==> config.mk <==
export PLATFORM = asap7
export DESIGN_NAME = seg_sweep
export DESIGN_NICKNAME = d
export VERILOG_FILES = /design/src/rtl/seg_sweep.sv
export SDC_FILE = /design/constraint.sdc
export NUM_CORES = 1
export LEC_CHECK = 0
export ABC_AREA = 0
export BUFFER_PORTS_ARGS = -buffer_cell BUFx3_ASAP7_75t_R
export CAP_MARGIN = 20
export CORE_MARGIN = 1
export CORE_UTILIZATION = 63
export CORNER = TC
export DETAILED_ROUTE_END_ITERATION = 12
export PLACE_DENSITY = 0.95
export REMOVE_ABC_BUFFERS = 1
export SLEW_MARGIN = 20
export SYNTH_ARGS = -nofsm -noshare
export SYNTH_HDL_FRONTEND = slang
export SYNTH_SLANG_ARGS = --single-unit
==> constraint.sdc <==
# times in ps, capacitances in fF
create_clock -name clk -period 947 [get_ports clk]
set_clock_uncertainty 20 [all_clocks]
set_input_delay 94.7 -clock clk [delete_from_list [all_inputs] [get_ports clk]]
set_output_delay 94.7 -clock clk [all_outputs]
set_load 5 [all_outputs]
==> src/rtl/seg_sweep.sv <==
// Multiplexed seven-segment "sweep" driver: a glyph bounces across NUM_DIGITS digits
// (TOP phase outward, BOT phase back). Optional trail digit: define SEG_SWEEP_TRAIL_EN.
module seg_sweep #(
  parameter int NUM_DIGITS  = 8,
  parameter int REFRESH_DIV = 100000,
  parameter int STEP_DIV    = 50000000,
  parameter bit SEG_ON      = 1'b0,
  parameter bit AN_ON       = 1'b0
) (
  input  logic                          clk,
  input  logic                          rst,
  input  logic                          en,
  input  logic                          dir,
  input  logic                          pause,
  input  logic [6:0]                    glyph_top,
  input  logic [6:0]                    glyph_bot,
  output logic [NUM_DIGITS-1:0]         AN,
  output logic                          CA,
  output logic                          CB,
  output logic                          CC,
  output logic                          CD,
  output logic                          CE,
  output logic                          CF,
  output logic                          CG,
  output logic [1:0]                    phase,
  output logic [$clog2(NUM_DIGITS)-1:0] pos,
  output logic                          step
);

  localparam int PW = $clog2(NUM_DIGITS);
  localparam int RW = (REFRESH_DIV > 1) ? $clog2(REFRESH_DIV) : 1;
  localparam int SW = $clog2(STEP_DIV);
  localparam logic [PW-1:0] POS_LAST  = PW'(NUM_DIGITS - 1);
  localparam logic [RW-1:0] REF_LAST  = RW'(REFRESH_DIV - 1);
  localparam logic [SW-1:0] STEP_LAST = SW'(STEP_DIV - 1);
  localparam bit SEG_OFF = ~SEG_ON;
  localparam bit AN_OFF  = ~AN_ON;

  // Encodings double as the phase output code.
  typedef enum logic [1:0] {
    S_IDLE = 2'b00,
    S_TOP  = 2'b01,
    S_BOT  = 2'b10
  } state_e;

  state_e                  state_q, state_d;
  logic [PW-1:0]           pos_q, pos_d;
  logic [SW-1:0]           div_q, div_d;
  logic                    step_q, step_d;
  logic                    tick;
  logic [RW-1:0]           ref_q, ref_d;
  logic [PW-1:0]           slot_q, slot_d;
  logic [NUM_DIGITS-1:0]   an_q, an_d;
  logic [6:0]              seg_q, seg_d;
  logic [6:0]              seg_on_d;
  logic [PW-1:0]           lit_digit;
  logic                    active;
  logic [6:0]              glyph;

  // Sweep FSM: divider wrap is the tick that moves pos or flips phase.
  always_comb begin
    state_d = state_q;
    pos_d   = pos_q;
    div_d   = div_q;
    step_d  = 1'b0;
    tick    = 1'b0;
    case (state_q)
      S_IDLE: begin
        pos_d = '0;
        div_d = '0;
        if (en) state_d = S_TOP;
      end
      S_TOP, S_BOT: begin
        if (!en) begin
          state_d = S_IDLE;
          pos_d   = '0;
          div_d   = '0;
        end else if (!pause) begin
          if (div_q == STEP_LAST) begin
            div_d = '0;
            tick  = 1'b1;
          end else begin
            div_d = div_q + 1'b1;
          end
        end
        if (tick) begin
          step_d = 1'b1;
          if (state_q == S_TOP) begin
            if (pos_q == POS_LAST) state_d = S_BOT;
            else                   pos_d   = pos_q + 1'b1;
          end else begin
            if (pos_q == '0) state_d = S_TOP;
            else             pos_d   = pos_q - 1'b1;
          end
        end
      end
      default: begin
        state_d = S_IDLE;
        pos_d   = '0;
        div_d   = '0;
      end
    endcase
  end

  // Scan counter runs regardless of sweep state.
  always_comb begin
    ref_d  = ref_q + 1'b1;
    slot_d = slot_q;
    if (ref_q == REF_LAST) begin
      ref_d  = '0;
      slot_d = (slot_q == POS_LAST) ? '0 : slot_q + 1'b1;
    end
  end

`ifdef SEG_SWEEP_TRAIL_EN
  logic [PW-1:0] prev_q, prev_d;
  logic          prev_vld_q, prev_vld_d;
  logic [PW-1:0] trail_digit;

  always_comb begin
    prev_d     = prev_q;
    prev_vld_d = prev_vld_q;
    if (state_d == S_IDLE) begin
      prev_d     = '0;
      prev_vld_d = 1'b0;
    end else if (tick) begin
      prev_d     = pos_q;
      prev_vld_d = 1'b1;
    end
  end

  always_ff @(posedge clk) begin
    if (rst) begin
      prev_q     <= '0;
      prev_vld_q <= 1'b0;
    end else begin
      prev_q     <= prev_d;
      prev_vld_q <= prev_vld_d;
    end
  end

  assign trail_digit = dir ? prev_q : POS_LAST - prev_q;
`endif

  // en is folded in so dropping it blanks the outputs on the same edge the FSM idles.
  assign active    = en && (state_q != S_IDLE);
  assign lit_digit = dir ? pos_q : POS_LAST - pos_q;
  assign glyph     = (state_q == S_BOT) ? glyph_bot : glyph_top;

  always_comb begin
    an_d     = {NUM_DIGITS{AN_OFF}};
    seg_on_d = 7'b0000000;
    if (active && (slot_q == lit_digit)) begin
      an_d[slot_q] = AN_ON;
      seg_on_d     = glyph;
    end
`ifdef SEG_SWEEP_TRAIL_EN
    else if (active && prev_vld_q && (slot_q == trail_digit)) begin
      an_d[slot_q] = AN_ON;
      seg_on_d     = 7'b1000000;
    end
`endif
    seg_d = SEG_ON ? seg_on_d : ~seg_on_d;
  end

  always_ff @(posedge clk) begin
    if (rst) begin
      state_q <= S_IDLE;
      pos_q   <= '0;
      div_q   <= '0;
      step_q  <= 1'b0;
      ref_q   <= '0;
      slot_q  <= '0;
      an_q    <= {NUM_DIGITS{AN_OFF}};
      seg_q   <= {7{SEG_OFF}};
    end else begin
      state_q <= state_d;
      pos_q   <= pos_d;
      div_q   <= div_d;
      step_q  <= step_d;
      ref_q   <= ref_d;
      slot_q  <= slot_d;
      an_q    <= an_d;
      seg_q   <= seg_d;
    end
  end

  assign AN    = an_q;
  assign {CG, CF, CE, CD, CC, CB, CA} = seg_q;
  assign phase = state_q;
  assign pos   = pos_q;
  assign step  = step_q;

endmodule

==> impl_metrics.toml <==
[setup_path]
worstPathArrival_ps = 434
critPathRequiredTime_ps = 979
worstSetupEndpointType = "flip-flop"
r2r_start = "div_q[0]"
start_kind = "flip-flop"
r2r_end = "div_q[14]"
path_class = "reg2reg"
r2r_setup_slack_ps = 545
worstSetupStartpoint = "div_q[0]"
endpoint = "div_q[14]"
cp_max_fo = 22
reg2reg_depth = 5

[drt]
initialDrtViolationCount = 77
vias_per_cell = 6.73
vias = 2993
finalWirelength_um = 746
m4RoutedLength_um = 73
ant_nets = 0
dr.pass1.iters = 4
drt-m2-wl_um = 281
drc_errors = 0
wl_m3_um = 373
post_drt_wl_per_cell_um = 1.68

[clock_network]
post_cts_resized = 0
cts_tree = "built"
clk_pin_slew_ps = 37
htree_num_levels = 3
root_buffer = "BUFx2"
cts_setup_buffers = 0
cts_num_sinks = 67
hold_buffers = 0
cts_buffers = 9
insertion_delay_ps = 65
clockBufferDepth = 2

[cells_and_area]
utilization_pct = 72.7
fill_cells = 323
drive_above_1_share_pct = 30.8
nNetsFinal = 397
antenna_cells = 0
area_delta_synth_final_pct = 13.5
final_cells = 445

[floorplan]
fp.dieArea_um2 = 110
ios = 40
die_h_um = 10.5
coreArea_um2 = 70.5
start_util_pct = 64.0
dieWidth_um = 10.5
rows = 31

[yosys]
synth-seq-cells = 67
yosysMostFrequentCell = "DFFHQNx1"
syn_area_um2 = 45.2
seq_area_frac_synth_pct = 43.3
syn_area_per_cell_um2 = 0.131
yosysWarningCount = 1
synth.top_cells.by_area = "DFFHQNx1 43%, AND3x1 8.1%, NAND2x1 6.2%"
async_flop_share_pct = 0
ys_top_cells_by_count = "67 x DFFHQNx1, 42 x AND3x1, 34 x INVx1"
synth_top_cell_area_share_pct = 43.3
syn_inst = 344
ys.flop_type = "DFFHQNx1"
yosysTopAreaCell = "DFFHQNx1"
ys_types = 27

[run_status]
status = "completed"

[timing]
relSlewSlack_pct = 66.6
tightest_slew_ps = 107
period_minus_slack_ps = 402
drv_slew = 0
rsz0062_at_grt = "false"
final_hold_viol_count = 0
fin_crit_sh_pct = 42.4
setup_violations = 0
fin_ws_ps = 545
tns_ps = 0
timing.fmax_mhz = 2490

[pwr]
swShare_pct = 20.9
p_int_uw = 132
cellLeakagePower_nw = 48.6
p_seq_share_pct = 50.6
clock_power_share_pct = 45.6
switchingPower_uw = 34.8
powerDensity_nw_per_um2 = 3250
ir_drop_v = 0.00101
combPwrFrac_pct = 3.8

[grt]
overflow = 0
first_global_vias = 2841
grt_pass1_wl_mm = 1.26
grt_max_degree = 23
track_usage_pct = 8.68

[place]
dp_hpwl_um = 528
dp_cells = 429
dp_slack_ps = 509
place.gp.congestion = 0.521
portBuffers = 39

[flow_run]
drv_cap = 0

[hold_path]
holdCritPathClass = "in2reg"
## per-layer routing
layer	vias to the layer above	global-route usage [%]	share of wire, %
M7	-	0	0
M6	0	0	0
M5	0	2.68	2.3
M4	17	2.72	9.8
M3	161	18.0	50
M2	1576	18.8	38
M1	1239	-	-
## cell type report
class | instances | area, um2 | share of cell area, %
flip-flops and latches | 67 | 19.5 | 38.1
inverters | 34 | 1.49 | 2.90
clock inverters | 2 | 0.175 | 0.341
well taps | 62 | 1.81 | 3.53
repair buffers | 39 | 3.41 | 6.66
clock buffers | 14 | 2.14 | 4.18
multi-input cells | 227 | 22.7 | 44.3
## stage by stage
stage / hold WS, ps / total power, mW / cell area [um2]
2_1_floorplan: 35.9 / 0.0916 / 43.7
3_3_place_gp: 38.3 / 0.0941 / 48.9
3_5_place_dp: 38.1 / 0.0942 / 48.9
4_1_cts: 26.5 / 0.167 / 51.2
5_1_grt: 22.3 / 0.169 / 51.2
6_report: 26.2 / 0.166 / 51.2
## state kept, by name, indices dropped and copies added, names as in the netlist
name    count
div_q      26
ref_q      17
slot_q      3
AN          8
seg_q       7
phase       2
step        1
pos         3
## logic make-up (layout without fill, tap and decap cells)
kind of cell	count (synthesis)	in the layout	share of synthesized area [%]
flops	67	67	43.3
simple gates	163	163	33.1
buf+inv	50	89	6.52
compound gates	52	52	12.8
xor+xnor	12	12	4.26
## power by group through the flow
stage          Sequential, mW  Combinational [mW]  Clock, mW
2_1_floorplan          0.0879             0.00373          0
3_3_place_gp           0.0880             0.00614          0
3_5_place_dp           0.0880             0.00622          0
4_1_cts                0.0842             0.00630     0.0762
5_1_grt                0.0842             0.00654     0.0784
6_report               0.0842             0.00631     0.0759
## critical path, stage by stage (launching register included)
cell and delay (ps):
DFFHQNx1 74, OR4x1 68, OR3x1 62, OR4x2 91, XOR2x2 51, AND2x2 19
## cells in the final DEF (no fill, tap or decap), types with 5 or more instances in the layout
master	instances
BUFx2	9
NAND2x1	32
INVx1	34
AND4x1	7
XNOR2x2	6
AND2x2	11
XOR2x2	6
OA21x2	7
AND3x1	42
AO21x1	10
OA211x2	11
BUFx3	39
OR3x1	23
OR2x2	14
DFFHQNx1	67
OAI21x1	17
NOR2x1	11
AOI21x1	5
OR4x1	10
## how the worst min path moves through the flow
stage	startpoint	endpoint	slack, ps	depth (start not counted)
after detailed placement	div_q[23]	div_q[23]	38	1
after global placement	div_q[23]	div_q[23]	38	1
after CTS	glyph_top[2]	seg_q[2]	26	3
after global routing	glyph_top[2]	seg_q[2]	22	3
after floorplan	div_q[23]	div_q[23]	36	1
final	glyph_top[2]	seg_q[2]	26	3
No activity file was read; power rests on OpenSTA's default activity.
